$ cat src/rtl/pixel_sink_pkg.sv
// rtl/pixel_sink_pkg.sv - shared screen geometry, state encoding and pixel record for the framebuffer pixel sink
package pixel_sink_pkg;

    localparam int SCREEN_W  = 320;
    localparam int SCREEN_H  = 240;
    localparam int FB_WORDS  = 76800;
    localparam int FB_ADDR_W = 17;

    typedef enum logic [1:0] {
        IDLE  = 2'd0,
        DRAIN = 2'd1,
        CLEAR = 2'd2,
        DONE  = 2'd3
    } state_t;

    typedef struct packed {
        logic [8:0] x;
        logic [7:0] y;
        logic [2:0] colour;
    } pixel_t;

    // y*320 + x built from shifts so no multiplier is inferred
    function automatic logic [FB_ADDR_W-1:0] pix_addr(input logic [8:0] x, input logic [7:0] y);
        logic [FB_ADDR_W-1:0] yw;
        logic [FB_ADDR_W-1:0] xw;
        yw = {{(FB_ADDR_W-8){1'b0}}, y};
        xw = {{(FB_ADDR_W-9){1'b0}}, x};
        return (yw << 8) + (yw << 6) + xw;
    endfunction

endpackage

$ cat src/rtl/pixel_sink_fifo.sv
// rtl/pixel_sink_fifo.sv - small synchronous FIFO buffering accepted on-screen pixels
module pixel_sink_fifo #(
    parameter int WIDTH = 20,
    parameter int DEPTH = 4
) (
    input  logic             clk,
    input  logic             resetn,
    input  logic             push,
    input  logic [WIDTH-1:0] push_data,
    input  logic             pop,
    output logic [WIDTH-1:0] pop_data,
    output logic             full,
    output logic             empty
);

    localparam int AW = $clog2(DEPTH);

    logic [WIDTH-1:0] mem [DEPTH];
    logic [AW-1:0]    wr_ptr;
    logic [AW-1:0]    rd_ptr;
    logic [AW:0]      count;
    logic             do_push;
    logic             do_pop;

    assign do_push  = push && !full;
    assign do_pop   = pop && !empty;
    assign full     = (count == ($bits(count))'(DEPTH));
    assign empty    = (count == '0);
    assign pop_data = mem[rd_ptr];

    always_ff @(posedge clk) begin
        if (do_push) begin
            mem[wr_ptr] <= push_data;
        end
    end

    always_ff @(posedge clk) begin
        if (!resetn) begin
            wr_ptr <= '0;
            rd_ptr <= '0;
            count  <= '0;
        end else begin
            if (do_push) begin
                wr_ptr <= wr_ptr + 1'b1;
            end
            if (do_pop) begin
                rd_ptr <= rd_ptr + 1'b1;
            end
            case ({do_push, do_pop})
                2'b10:   count <= count + 1'b1;
                2'b01:   count <= count - 1'b1;
                default: count <= count;
            endcase
        end
    end

endmodule

$ cat src/rtl/pixel_sink_fb.sv
// rtl/pixel_sink_fb.sv - clips, queues and commits sprite pixels to the 320x240 framebuffer, with clear sweep
// Build option: PIXEL_SINK_TRANSPARENT_EN drops pixels whose colour equals TRANSPARENT_COLOUR.
module pixel_sink_fb
    import pixel_sink_pkg::*;
#(
    parameter int         FIFO_DEPTH         = 4,
    parameter logic [2:0] CLEAR_COLOUR       = 3'b000,
    parameter logic [2:0] TRANSPARENT_COLOUR = 3'b000
) (
    input  logic                 clk,
    input  logic                 resetn,
    input  logic                 pix_valid,
    output logic                 pix_ready,
    input  logic [8:0]           pix_x,
    input  logic [7:0]           pix_y,
    input  logic [2:0]           pix_colour,
    input  logic                 clear_req,
    output logic                 clear_done,
    output logic                 busy,
    output logic [7:0]           drop_count,
    output logic                 fb_we,
    input  logic                 fb_ready,
    output logic [FB_ADDR_W-1:0] fb_addr,
    output logic [2:0]           fb_data
);

    localparam logic [8:0]           X_LIMIT   = 9'(SCREEN_W);
    localparam logic [7:0]           Y_LIMIT   = 8'(SCREEN_H);
    localparam logic [FB_ADDR_W-1:0] LAST_ADDR = FB_ADDR_W'(FB_WORDS - 1);

    state_t state;
    pixel_t in_pix;
    pixel_t head;
    logic   fifo_full;
    logic   fifo_empty;
    logic   fifo_pop;
    logic   xfer;
    logic   keep;
    logic   write_done;
    logic   streaming;

    assign in_pix     = '{x: pix_x, y: pix_y, colour: pix_colour};
    assign pix_ready  = (state == IDLE) && !fifo_full;
    assign xfer       = pix_valid && pix_ready;
    assign write_done = fb_we && fb_ready;
    assign streaming  = (state == IDLE) || (state == DRAIN);
    assign busy       = !fifo_empty || fb_we || (state != IDLE);

`ifdef PIXEL_SINK_TRANSPARENT_EN
    assign keep = (pix_x < X_LIMIT) && (pix_y < Y_LIMIT) && (pix_colour != TRANSPARENT_COLOUR);
`else
    logic unused_transparent;
    assign unused_transparent = ^TRANSPARENT_COLOUR;
    assign keep = (pix_x < X_LIMIT) && (pix_y < Y_LIMIT);
`endif

    // Outside the sweep fb_we doubles as the output register's valid bit
    assign fifo_pop = streaming && !fifo_empty && (!fb_we || fb_ready);

    pixel_sink_fifo #(
        .WIDTH ($bits(pixel_t)),
        .DEPTH (FIFO_DEPTH)
    ) u_fifo (
        .clk       (clk),
        .resetn    (resetn),
        .push      (xfer && keep),
        .push_data (in_pix),
        .pop       (fifo_pop),
        .pop_data  (head),
        .full      (fifo_full),
        .empty     (fifo_empty)
    );

    always_ff @(posedge clk) begin
        if (!resetn) begin
            state      <= IDLE;
            fb_we      <= 1'b0;
            fb_addr    <= '0;
            fb_data    <= '0;
            clear_done <= 1'b0;
            drop_count <= '0;
        end else begin
            clear_done <= 1'b0;
            if (xfer && !keep && (drop_count != 8'hFF)) begin
                drop_count <= drop_count + 8'd1;
            end
            case (state)
                IDLE, DRAIN: begin
                    if (fifo_pop) begin
                        fb_we   <= 1'b1;
                        fb_addr <= pix_addr(head.x, head.y);
                        fb_data <= head.colour;
                    end else if (write_done) begin
                        fb_we <= 1'b0;
                    end
                    if ((state == IDLE) && clear_req) begin
                        state <= DRAIN;
                    end else if ((state == DRAIN) && fifo_empty && !fb_we) begin
                        state   <= CLEAR;
                        fb_we   <= 1'b1;
                        fb_addr <= '0;
                        fb_data <= CLEAR_COLOUR;
                    end
                end
                CLEAR: begin
                    if (write_done) begin
                        if (fb_addr == LAST_ADDR) begin
                            state      <= DONE;
                            fb_we      <= 1'b0;
                            fb_addr    <= '0;
                            clear_done <= 1'b1;
                        end else begin
                            fb_addr <= fb_addr + 1'b1;
                        end
                    end
                end
                DONE: begin
                    state <= IDLE;
                end
                default: begin
                    state <= IDLE;
                end
            endcase
        end
    end

endmodule

$ cat config.mk
export PLATFORM = ihp-sg13g2
export DESIGN_NAME = pixel_sink_fb
export DESIGN_NICKNAME = d
export VERILOG_FILES = /design/src/rtl/pixel_sink_pkg.sv /design/src/rtl/pixel_sink_fifo.sv /design/src/rtl/pixel_sink_fb.sv
export SDC_FILE = /design/constraint.sdc
export NUM_CORES = 1
export LEC_CHECK = 0
export BUFFER_PORTS_ARGS = -buffer_cell sg13g2_buf_2
export CAP_MARGIN = 20
export CORE_ASPECT_RATIO = 1.5
export CORE_MARGIN = 20
export CORE_UTILIZATION = 40
export CTS_CLUSTER_SIZE = 5
export DETAILED_ROUTE_END_ITERATION = 6
export GPL_TIMING_DRIVEN = 0
export SETUP_SLACK_MARGIN = 0.4
export SYNTH_ARGS = -nofsm -noshare
export SYNTH_HDL_FRONTEND = slang
export SYNTH_SLANG_ARGS = --single-unit
export TNS_END_PERCENT = 50
$ cat constraint.sdc
create_clock -name clk -period 5.78 [get_ports clk]
set_clock_uncertainty 0.05 [all_clocks]
set_input_delay 0.867 -clock clk [delete_from_list [all_inputs] [get_ports clk]]
set_output_delay 0.867 -clock clk [all_outputs]
set_load 0.01 [all_outputs]
==> impl.org, run 1 <==
** Min path
- Worst Hold Endpoint :: drop_count[6]$_SDFFE_PN0P_
- Launch point of the worst hold path :: drop_count[6]$_SDFFE_PN0P_
- The worst hold path was traced through 2 stages.
- Type of the tightest min-delay check :: reg2reg

** Synth
- Mean Syn Cell Area :: 18.8 um2
- For this run, the number of Yosys warnings is 1.
- Seq/Total Area, Yosys :: between 40% and 50%
- Area contributors post-synth :: sg13g2_dfrbpq_1 49%, sg13g2_mux2_1 12%, sg13g2_mux4_1 6.3%, sg13g2_nor2_1 3.4%, sg13g2_a21oi_1 3.2%
- Netlist area before placement :: 12,100 um2
- The synthesized design contains 121 register bits.
- For this run, the leading register cell type out of synthesis is sg13g2_dfrbpq_1.
- Top-count cell post-synth :: sg13g2_dfrbpq_1
- Proportion of netlist area held by the largest area contributor :: 49.0%
- Post-synthesis instance total :: 642
- Number of distinct library cells after synthesis :: 33
- The biggest area contributor in the post-synthesis netlist is sg13g2_dfrbpq_1.
- Top cell types by occurrence after synthesis :: 121 x sg13g2_dfrbpq_1, 82 x sg13g2_mux2_1, 56 x sg13g2_nor2_1

** Critical path
- In this run the register-to-register setup slack is 2.99 ns.
- Setup crit start kind :: flip-flop
- Along the worst path, the maximum fanout reaches 8.
- The endpoint identified for the worst register-to-register timing path is fb_addr[13]$_SDFFE_PN0P_.
- Counting cells, the worst reg-to-reg path comes to 14.
- STA puts the critical path data arrival time at 2.97 ns.
- Data on the critical path is required at its endpoint by 5.96 ns.
- Among the stages of the critical path, the cell type that occurs most often is sg13g2_buf_1.
- Delay of the slowest cell on the worst path :: 0.40 ns
- Worst-path cell chain :: buf_16 > buf_1 > buf_2 > buf_1 > mux4_1 > buf_1 > buf_1 > nand2_1 > a21oi_1 > nor2_1 > a21oi_1 > a21oi_1 > mux2_1 > o21ai_1
- Capturing element type of the critical path :: flip-flop
- Slowest library cell on the worst path :: sg13g2_buf_1
- The critical path is of the reg2reg type.

** Detailed routing
- Number of iterations in the first detailed-routing pass :: 4
- After detailed routing, the number of vias per cell comes to 5.85.
- For this run, design rule violations remaining after detail routing come to 0.
- In this run the remaining antenna-violating nets after routing total 0.
- For this block, the routed nets add up to 23,900 um of wire.
- Wire length per cell :: roughly 26 um
- Initial DRC count :: 268
- Total number of vias :: 5,316

** Die
- Initial Util :: 41.1%
- 57 I/O pins were placed.
- DIE HEIGHT :: 253 um
- Cell row count :: 55
- The total area inside the core boundary comes to 29,400 um2.
- Overall die area :: ~46,000 um2
- The floorplan step set the die width to 182 um.
- Tap insertion was completed with 0 tapcells.

** Timing
- Setup repair after global routing left no endpoint under its margin.
- Number of max-fanout violations in the final report :: 1
- Measured against its own limit, the worst slew margin works out to between 70% and 80%.
- Setup violations remaining at the end of the flow were counted as 0.
- Tcrit/Tclk final :: 48.3%
- The smallest clock period supported by the final layout is computed as 2.79 ns.
- After routing, the total negative slack on setup checks comes to 0 ns.
- Endpoints failing hold :: 0
- At the pin with the least slew margin, the transition time is 0.604 ns.
- The final count of pins violating max slew was 0.
- Upper clock frequency limit :: 358 MHz

** Clock network
- Clock Tree Root :: sg13g2_buf_8
- Post-CTS timing repair inserted 0 buffers for setup.
- In this run, CTS created clock tree buffers numbering 49.
- Number of cells upsized or downsized after cts :: 0
- Hold bufs inserted after CTS :: 0
- Clock tree from TritonCTS :: done
- The clock tree synthesis step divided the H-tree into 5 levels.
- Maximum buffer depth of the clock tree :: 3
- Clk sink count :: 121
- At the later pin of the worst-skew pair, clock insertion delay measures 0.36 ns.
- After clock tree synthesis, the clock-pin slew on the worst setup and hold paths is 0.03 ns.

** Cells and area
- For this run, the post-layout net count is around 930.
- Compared with the post-synthesis result, the final layout area differs by 26.2%.
- The number of antenna diodes in the final layout is 0.
- Share of final-layout standard cells stronger than drive strength 1 :: 12.8%
- Final cell area excluding filler cells :: roughly 15,000 um2
- Fill cell count :: 1,676

** Global route
- Number of antenna violations at the first check in global routing :: 0
- In the global route stage, overall resource usage came out at 7.04%.
- Sum of overflow across all layers after global routing :: 0
- Wire length of the first global-routing pass :: 36,800 um
- Entering global routing, the biggest net connects 17 pins.
- The number of global-route vias before repair came to ~5,400.

** Run status
- The run finished, with violations left.
- Violations in the final reports :: max-fanout violations

** Placement
- During placement, the flow inserted port buffers numbering 56.
- Final HPWL DP :: 18,600 um
- The placed instances occupy a cell area of approximately 14,000 um2.
- Routability congestion estimate from global placement :: 0.492

** Power and ir drop
- Worst ir drop on vdd :: 0.00568 V
- Leakage :: 973 nW
- In this run the power density over the cells is 276 nW/um2.

** Job
- Number of max-capacitance violations reported :: 0
==> stage by stage <==
stage               total power, W  std cells  worst slack (ns)  hold slack (ns)  utilization (%)
floorplan                  0.00269        762              3.81            0.249                -
CTS                        0.00423        908              2.96            0.253             51.8
global route               0.00445        908              2.82            0.271             51.8
detailed placement         0.00308        852              2.97            0.246             46.6
finish                     0.00422        908              2.99            0.252             51.8
global placement           0.00302        818              3.20            0.244             45.8
==> kinds of logic after synthesis <==
family                    Yosys count  synth area share, %
xor gates and xnor gates           32                 3.84
buffers and inverters              65                 4.32
AOI/OAI and AO/OA                 112                 9.19
DFF                               121                 49.0
and+or+nand+nor                   209                 15.0
other                               1               0.0600
muxes                             102                 18.6
==> cells in the final DEF (no fill, tap or decap) <==
| cell | synthesis | layout |
|---|---|---|
| sg13g2_nor2b_1 | 5 | 5 |
| sg13g2_nand3b_1 | 6 | 6 |
| sg13g2_a221oi_1 | 12 | 12 |
| sg13g2_and3_1 | 2 | 2 |
| sg13g2_dfrbpq_1 | 121 | 121 |
| sg13g2_buf_16 | 1 | 17 |
| sg13g2_o21ai_1 | 42 | 42 |
| sg13g2_and2_1 | 22 | 22 |
| sg13g2_a21o_1 | 2 | 2 |
| sg13g2_buf_4 | 3 | 3 |
| sg13g2_buf_8 | 1 | 34 |
| sg13g2_xor2_1 | 10 | 10 |
| sg13g2_xnor2_1 | 22 | 22 |
| sg13g2_nor3_1 | 14 | 14 |
| sg13g2_a22oi_1 | 13 | 13 |
| sg13g2_nand2_1 | 42 | 42 |
| sg13g2_nand2_2 | 2 | 2 |
| sg13g2_and4_1 | 2 | 2 |
| sg13g2_mux2_1 | 82 | 82 |
| sg13g2_nand4_1 | 6 | 6 |
| sg13g2_inv_1 | 18 | 25 |
| sg13g2_nor4_1 | 4 | 4 |
| sg13g2_buf_1 | 38 | 72 |
| sg13g2_tiehi | 1 | 121 |
| sg13g2_nor2_1 | 56 | 56 |
| sg13g2_buf_2 | 4 | 60 |
| sg13g2_or4_1 | 3 | 3 |
| sg13g2_nand3_1 | 24 | 24 |
| sg13g2_or3_1 | 4 | 4 |
| sg13g2_mux4_1 | 20 | 20 |
| sg13g2_nand2b_1 | 10 | 10 |
| sg13g2_a21oi_1 | 43 | 43 |
| sg13g2_or2_1 | 7 | 7 |
==> where the power goes <==
group | total, W | switching (W) | internal, W
Combinational | 0.00143 | 0.000745 | 0.000683
Clock | 0.00114 | 0.000321 | 0.000822
Sequential | 0.00165 | 0.000114 | 0.00153
Total | 0.00422 | 0.00118 | 0.00304
==> worst max-delay path: cells and delay by family, from the launching register on <==
kind / cells / cell delay, ns
mux: 2 / 0.53
buf+inv: 6 / 1.31
compound gates: 4 / 0.32
simple gates: 2 / 0.19
flops: 1 / 0.25
==> registers in the layout (all words and copies together), names as in the netlist, named ones only <==
| name | flops |
|---|---|
| clear_done | 1 |
| drop_count | 8 |
| fb_addr | 17 |
| fb_data | 3 |
| fb_we | 1 |
| state | 2 |
| u_fifo.count | 3 |
| u_fifo.mem | 80 |
| u_fifo.rd_ptr | 2 |
| u_fifo.wr_ptr | 2 |
==> layer usage <==
| layer | global-route usage, % | vias to the layer above | wire length, um | share of wire, % |
|---|---|---|---|---|
| Metal5 | 0 | - | 0 | 0 |
| Metal4 | 0.279 | 0 | 1040 | 4.3 |
| Metal3 | 9.96 | 142 | 9660 | 40 |
| Metal2 | 19.0 | 2359 | 13200 | 55 |
| Metal1 | - | 2815 | - | - |
==> how the worst max path moves through the flow <==
stage	slack (ns)	cells after the start	start	end
6_report	2.99	14	flip-flop	fb_addr[13]$_SDFFE_PN0P_
5_1_grt	2.82	14	flip-flop	fb_addr[13]$_SDFFE_PN0P_
4_1_cts	2.96	14	flip-flop	fb_addr[13]$_SDFFE_PN0P_
3_5_place_dp	2.97	14	flip-flop	fb_addr[13]$_SDFFE_PN0P_
3_3_place_gp	3.20	8	pix_x[6]	u_fifo.mem[1][8]$_DFFE_PP_
2_1_floorplan	3.81	7	pix_x[6]	u_fifo.mem[1][0]$_DFFE_PP_
==> final cells by class <==
cell class | instances | area, um2 | share of cell area [%]
sequential | 121 | 5930 | 38.8
multi-input combinational | 455 | 5640 | 36.9
clock buffer | 49 | 1500 | 9.86
tie | 121 | 878 | 5.75
timing repair buffer | 90 | 755 | 4.95
buffer | 47 | 425 | 2.78
inverter | 18 | 98.0 | 0.642
clock inverter | 7 | 38.1 | 0.250
(Power assumes the default switching activity.)
==> run 2: changes to the inputs <==
- clock period: 5.78 -> 2.6 ns (I/O delays scaled with it)
==> run 2 against run 1 <==
  * The flow still finishes with violations (max-fanout violations)
  * Clock power is 120% higher
  * Via count grew 0.88%
  * Maximum frequency increased by 32%
  * First-iteration DRC count rose by 11%
  * Sequential share of layout area is 0.41 points lower
  * Register-to-register slack got worse by 2.5 ns
  * Highest routed layer is now Metal5
  * Critical endpoint is now fb_addr[15]$_SDFFE_PN0P_
  * Largest cell class unchanged
  * Non-clock buffer count rose by 8
==> impl.org, run 2 (synthesis results as in run 1) <==
** Placement
- Summed over all nets, the half-perimeter wirelength after detailed placement is 18,600 um.
- Routability congestion estimate from global placement :: 0.492
- Cell Count Post-Placement :: 852
- Prior to clock tree synthesis, the placed netlist has a worst setup slack of -0.207 ns.
- Buffers placed on the I/O ports in this run total 56.

** Timing
- Worst-margin pin slew :: 0.386 ns
- Setup violations remaining at the end of the flow were counted as 0.
- Endpoints failing hold :: 0
- The worst path uses 81.0% of the clock period.
- On the final layout, the worst hold slack is between 0.15 and 0.2 ns.
- Static timing analysis puts the maximum clock frequency at between 400 and 500 MHz.
- The worst pin sits at a relative slew slack of about 85%.
- Final period demand of the worst path :: between 2 and 2.5 ns
- The number of max-fanout violations in the final report is 1.
- After layout, the worst setup slack is between 0.4 and 0.5 ns.
- The final count of pins violating max slew was 0.
- Setup repair after global routing could not meet its margin everywhere.

** Cells and area
- Register ranked first by flip-flop count :: u_fifo.mem
- FF/Latch Area :: 5930 um2
- Registers with the most flip-flops :: u_fifo.mem (80), fb_addr (17), drop_count (8)
- Flip-flop count of the largest register after layout :: 80
- After the flow finishes, the layout carries non-filler instances totaling 916.
- Most frequent standard cell in the layout excluding fill and tap cells :: sg13g2_tiehi
- Share of the core filled with cells in the final layout :: a little over half
- Compared with the post-synthesis result, the final layout area differs by 27.6%.
- In the layout the commonest cells are 121 x sg13g2_tiehi, 119 x sg13g2_dfrbpq_1, 82 x sg13g2_mux2_1.
- Count of inserted antenna diode cells :: 0
- In the final layout, the share of cells above drive strength 1 is 14.6%.
- Counting the fill cells in the layout gives 1,660.
- Count of nets after finishing :: 936
- Multi-input combinational cell area :: 5660 um2

** Detailed routing
- Antenna Nets Post-Route :: 0
- Number of vias per cell :: 5.85
- Number of iterations in the first detailed-routing pass :: 5
- The routed design has 24,100 um of wire.
- Total number of vias :: roughly 5,400
- Drt drc :: 0
- Wire length per cell :: 26.3 um
- Initial DRC count :: 297

** Die
- Overall die area :: 46,000 um2
- Tapcells :: 0
- Horizontal die dimension :: 182 um
- Cell row count :: 55
- Pin placement for this block handled 57 I/O pins.
- The die is 253 um tall.
- Initial Util :: 41.1%
- After floorplanning, the core was sized to cover 29,400 um2.

** Critical path
- Setup crit start kind :: flip-flop
- At the worst endpoint, the arrival time is 2.29 ns.
- Worst-path cell chain :: buf_16 > buf_16 > mux4_1 > buf_2 > buf_2 > buf_4 > buf_2 > xor2_1 > nand4_1 > a221oi_1 > o21ai_1 > a221oi_1 > a21oi_1 > o21ai_1
- Together, buffers and inverters on the worst path number 6.
- On the critical path, the stage with the largest delay is an instance of sg13g2_mux4_1.
- Among the stages of the critical path, the cell type that occurs most often is sg13g2_buf_2.
- In this run the worst path has a maximum fanout of 8.
- The critical path in this run is classified as reg2reg.
- Capturing element type of the critical path :: flip-flop
- Delay of the slowest cell on the worst path :: 0.21 ns
- STA puts the critical path data required time at 2.78 ns.
- The cell family contributing the most delay on the critical path is buffers and inverters.

** Power and ir drop
- Power spent charging and discharging nets :: 0.00266 W
- Worst ir drop on vdd :: 0.0127 V
- Leakage :: 968 nW
- The design draws 0.00952 W.
- Clock share of power :: between 20% and 30%
- In this run switching power makes up 28.0% of total power.
- Of the total power, combinational logic draws a little over a third.
- The internal power of the cells totals 0.00685 W.
- For this design the ratio of total power to cell area is 617 nW/um2.
- Sequential group share of total power :: approximately two fifths

** Clock network
- The clock passes through at most 3 buffers.
- At the later pin of the worst-skew pair, clock insertion delay measures 0.36 ns.
- Hold bufs inserted after CTS :: 0
- Clk sink count :: 121
- Clock Tree Root :: sg13g2_buf_8
- The clock tree synthesis step divided the H-tree into 5 levels.
- Clock transition at path regs :: 0.02 ns
- TritonCTS built the clock tree.
- Buffers inserted during clock tree synthesis total 49.

** Min path
- Launch point of the worst hold path :: pix_x[2]
- The tightest min-delay check is of the in2reg type.

** Global route
- Global routing consumed, over all layers together, between 7 and 8% of the routing resources.
- Number of antenna violations at the first check in global routing :: 0
- Vias in the first global route :: 5,374
- For this run the aggregate overflow at the end of global routing stands at 0.
- Largest net degree at the start of global routing :: 17
- The first global-routing pass estimated 36,800 um of wire.

** Run status
- The final reports fail on max-fanout violations.
- Result of the run :: finished, violations left

** Job
- Number of max-capacitance violations reported :: 0
## run 2: cell types whose count changed in the layout (fill, tap and decap cells not counted), moves of 2 or more
cell             previous run  this run
sg13g2_buf_1               72        67
sg13g2_buf_4                3         6
sg13g2_dfrbpq_1           121       119
sg13g2_dfrbpq_2             0         2
sg13g2_buf_2               60        68
## run 2: area by class of cell
class	instances	area share, %
sequential	121	38.4
inverter	18	0.635
clock buffer	49	9.75
timing repair buffer	98	5.84
multi-input combinational	455	36.6
buffer	47	2.76
tie	121	5.69
clock inverter	7	0.247
## run 2: worst paths after layout
check	endpoint	slack (ns)	cells after the start
max	fb_addr[15]$_SDFFE_PN0P_	0.49	14
min	u_fifo.mem[3][13]$_DFFE_PP_	0.20	2
max reg2reg	fb_addr[15]$_SDFFE_PN0P_	0.49	14
min reg2reg	drop_count[6]$_SDFFE_PN0P_	0.25	2
## run 2: metrics by stage
step	setup TNS (ns)	instance area (um2)
global placement	0	13500
CTS	0	15300
floorplan	0	13000
global route	0	15400
finish	0	15400
detailed placement	-0.352	13700
## run 2: timing repair
action / in CTS / in global routing
endpoints found under the setup margin: 13 / 60
setup buffers: 2 / 6
resized for setup: 13 / 13
endpoints found under the hold margin: 0 / 0
pin swaps: 1 / 8
## run 2: routing by layer
| layer | routed length, um | GRT usage [%] | vias to the layer above |
|---|---|---|---|
| Metal2 | 13200 | 19.0 | 2372 |
| Metal4 | 1160 | 0.279 | 4 |
| Metal1 | - | - | 2832 |
| Metal5 | 2 | 0 | - |
| Metal3 | 9720 | 9.95 | 155 |
## run 2: power by group through the flow
stage               Sequential [W]  Combinational [W]  Clock, W
global placement           0.00368            0.00303         0
CTS                        0.00367            0.00321   0.00257
global route               0.00372            0.00364   0.00267
floorplan                  0.00362            0.00237         0
detailed placement         0.00369            0.00316         0
finish                     0.00366            0.00332   0.00254
==> run 3: changes to the inputs <==
- ABC_AREA: not set -> 1
- clock period: 2.6 -> 2.1 ns (I/O delays scaled with it)
==> run 3 against run 2 <==
  * The flow still finishes with violations (max-fanout violations)
  * Non-clock buffer count up 46
  * Sequential power grew 21%
  * Register-to-register slack got worse by 0.42 ns
  * Utilization is 3.2 points higher
  * Count of clock-buffer cells in the layout is 1 higher
  * Flip-flop and latch count did not move
  * Via count grew 25%
  * Global-route usage rose by 1.1 points
  * Synthesized cell count up 34%
  * First-iteration DRC count up 38%
  * Critical path type unchanged
  * Critical endpoint is now fb_addr[13]$_SDFFE_PN0P_
  * Largest cell class unchanged
==> impl.org, run 3 <==
** Synth
- By area the synthesized netlist is led by sg13g2_dfrbpq_1 49%, sg13g2_o21ai_1 10%, sg13g2_nand2_1 10%, sg13g2_a21oi_1 5.4%, sg13g2_inv_1 4.8%.
- After synthesis the netlist holds a flip-flop and latch count of 121.
- Post-synth top flop :: sg13g2_dfrbpq_1
- In this run the mean area of a mapped cell was between 10 and 15 um2.
- Yosys Warn Count :: 1
- Library cell with the largest summed area after synthesis :: sg13g2_dfrbpq_1
- Of the post-synthesis cell area, the dominant cell type holds 49.0%.
- Ranked by instance count, the synthesized netlist is headed by 172 x sg13g2_nand2_1, 138 x sg13g2_o21ai_1, 121 x sg13g2_dfrbpq_1.
- For this run, the register share of the synthesized area comes to between 40 and 50%.
- In the post-synthesis netlist, the cell with the most instances is sg13g2_nand2_1.
- After synthesis the cells add up to between 10,000 and 15,000 um2.
- Number of distinct library cells after synthesis :: 30
- Post-synthesis instance total :: 861

** Detailed routing
- Number of iterations in the first detailed-routing pass :: 4
- Detailed routing inserted a total of about 6,700 vias.
- Metal4 WL :: 1790 um
- Number of vias per cell :: about 5.7
- Drt drc :: 0
- Wire length per cell :: around 24 um
- Length of routed Metal3 wiring :: roughly 11,000 um
- After detailed routing, the total wire length is 28,400 um.
- Initial DRC count :: around 400
- The count of nets left with antenna violations once routing finished came out at 0.
- Metal2 wire length :: 15,800 um

** Die
- DIE HEIGHT :: approximately 250 um
- The core region is 29,400 um2.
- Tapcells :: 0
- For this design the top-level I/O count stands at 57.
- Row generation in the floorplan step produced 55 rows.
- Horizontal die dimension :: 182 um
- The die covers 46,100 um2.
- Once the floorplan was initialized, standard cells occupied 41.1% of the core.

** Min path
- The tightest min-delay check is of the in2reg type.
- Counting instances, the worst hold path has a depth of 3.

** Cells and area
- Most frequent cells in the layout :: 142 x sg13g2_nand2_1, 138 x sg13g2_o21ai_1, 121 x sg13g2_tiehi
- Count of nets after finishing :: 1,202
- Share of final-layout standard cells stronger than drive strength 1 :: 21.6%
- Leaving out fill and tap cells, the most frequent cell in the layout is sg13g2_nand2_1.
- The repair_antennas step left the layout with diodes totalling 0.
- More flip-flops sit in one register than any other, and that register is u_fifo.mem.
- Registers with the most flip-flops :: u_fifo.mem (80), fb_addr (17), drop_count (8)
- Flip-flop count of the largest register after layout :: 80
- Relative area change from synthesis to final layout :: 35.2%
- Share of the core filled with cells in the final layout :: 55.6%

** Power and ir drop
- Worst ir drop on vdd :: 0.0123 V
- Leakage :: 922 nW
- Total power consumption of the routed design :: 0.0122 W
- Dividing total power by cell area gives a power density of 745 nW/um2.

** Global route
- Largest net degree at the start of global routing :: 17
- Sum of overflow across all layers after global routing :: 0
- Across every metal layer, demand over resource in global routing totals 8.20%.
- Vias in the first global route :: approximately 6,400
- Number of antenna violations at the first check in global routing :: 0
- The first global-routing pass estimated 43,100 um of wire.

** Critical path
- In this design, the largest share of critical-path delay is due to buffers and inverters.
- For the worst setup path, the data required time is ~2.3 ns.
- In this run the register-to-register setup slack is 0.07 ns.
- Data arrives at the worst endpoint at 2.22 ns.
- Setup crit start kind :: flip-flop
- The signal on the critical path passes through buf_8 > buf_16 > buf_16 > buf_16 > buf_16 > buf_16 > buf_16 > buf_16 > o21ai_1 > nand2_2 > xnor2_1 > nand2_2 > buf_1 > buf_1 > buf_1 > buf_1 > buf_2 > nand2_2 > nand2_1 > nand2_2 > nand2_2 > nand2_1 > a21oi_1.
- Reg2reg path depth :: 23
- The critical path in this run is classified as reg2reg.
- Crit. path cell count :: 23
- The slowest stage of the critical path is the sg13g2_dfrbpq_2 cell.
- The number of buffers and inverters on the critical path is 13.
- Highest fanout seen on the critical path :: 7
- Delay of the slowest cell on the worst path :: 0.20 ns
- Most frequent cell on the critical path :: sg13g2_buf_16
- Capturing element type of the critical path :: flip-flop

** Run status
- Result of the run :: finished, violations left
- Violations in the final reports :: max-fanout violations

** Clock network
- The longest clock path from root to sink contains 3 buffers.
- The clock reaches the later pin of the worst-skew pair after between 0.3 and 0.4 ns.
- Number of H-tree levels :: 5
- CTS saw 121 sinks.
- Clock tree from TritonCTS :: done
- The number of hold buffers added after CTS was 0.
- The cell sitting at the root of the clock tree is a sg13g2_buf_8.
- The number of clock buffers added by TritonCTS is 49.
- Clock transition at path regs :: 0.02 ns

** Timing
- Final setup violation count :: 0
- The final hold violation count is 0.
- At the pin with the least slew margin, the transition time is 0.248 ns.
- Final Hold Slack :: 0.117 ns
- For this run, the top clock speed supported by timing is 493 MHz.
- Tcrit/Tclk final :: 96.6%
- Final period demand of the worst path :: 2.03 ns
- In this run the tightest slew margin relative to its limit is 90.1%.
- Unrepaired setup endpoints after global routing :: true
- Final number of max-transition violations :: 0
- The number of max-fanout violations in the final report came to 1.

** Placement
- Final HPWL DP :: between 20,000 and 25,000 um
- Buffers placed on the I/O ports in this run total 55.
- At the end of routability-driven placement, the weighted congestion stood at 0.490.

** Job
- Max-cap violations in this run came to 0.
[run 3: cell count changes in the layout (fill, tap and decap cells not counted), sizes merged, moves of 11 or more]
cell   delta
and2     -19
a21oi    +30
buf      +47
nor2     +11
nand2   +140
a22oi    -11
inv      +93
mux4     -20
o21ai    +96
mux2     -79
[run 3: worst reg2reg max path, delay by kind of cell, from the launching register on]
kind | cells | stage delay [ns]
buffers and inverters | 13 | 0.91
and+or+nand+nor | 7 | 0.40
xor gates and xnor gates | 1 | 0.16
DFF | 1 | 0.20
AOI/OAI and AO/OA | 2 | 0.18
[run 3: metrics by stage]
stage               instance area [um2]  setup WS [ns]  setup TNS (ns)  instances
floorplan                         13000          0.418               0        981
global placement                  13500          0.112               0       1036
detailed placement                13800         -0.761           -5.58       1076
CTS                               16000         0.0889               0       1167
global route                      16400        -0.0571          -0.123       1183
finish                            16400         0.0711               0       1183
[run 3: per-layer routing]
metal / up-vias / part of all wire, % / GRT usage, %
Metal5: - / 0.21 / 0
Metal4: 7 / 6.3 / 0.0480
Metal3: 236 / 38 / 11.2
Metal2: 3041 / 56 / 22.9
Metal1: 3432 / - / -
[run 3: worst paths after layout]
kind                                    from                         end
hold reg to reg   u_fifo.mem[2][2]$_DFFE_PP_  u_fifo.mem[2][2]$_DFFE_PP_
setup / recovery                   flip-flop    fb_addr[13]$_SDFFE_PN0P_
setup reg to reg                   flip-flop    fb_addr[13]$_SDFFE_PN0P_
hold / removal                      fb_ready       clear_done$_SDFF_PN0_
[run 3: kinds of logic (layout without fill, tap and decap cells)]
group           count (synthesis)  count (layout)  share of synthesized area (%)
other cells                     1             121                         0.0600
compound gates                232             232                           18.3
buf+inv                       157             359                           8.62
xor+xnor                       14              14                           1.68
mux                             3               3                          0.450
flops                         121             121                           49.0
simple gates                  333             333                           22.0
[run 3: power by group]
part	switching (W)	internal, W	total [W]
Clock	0.000919	0.00227	0.00319
Sequential	0.000258	0.00416	0.00442
Combinational	0.00261	0.00197	0.00459
[run 3: repair_timing]
item                                   4_1_cts  5_1_grt
endpoints found under the hold margin        0        0
setup endpoints to repair                   99       87
setup buffers                               34       16
pin swaps                                   19       39
resized for setup                           84       64
[run 3: layout make-up]
class	instances	area, um2
fillers	1656	13100
flip-flops and latches	121	5930
multi-input cells	582	5370
clock buffers	50	1510
repair buffers	145	1480
tie cells	121	878
inverters	111	624
plain buffers	46	528
clock inverters	7	38.1
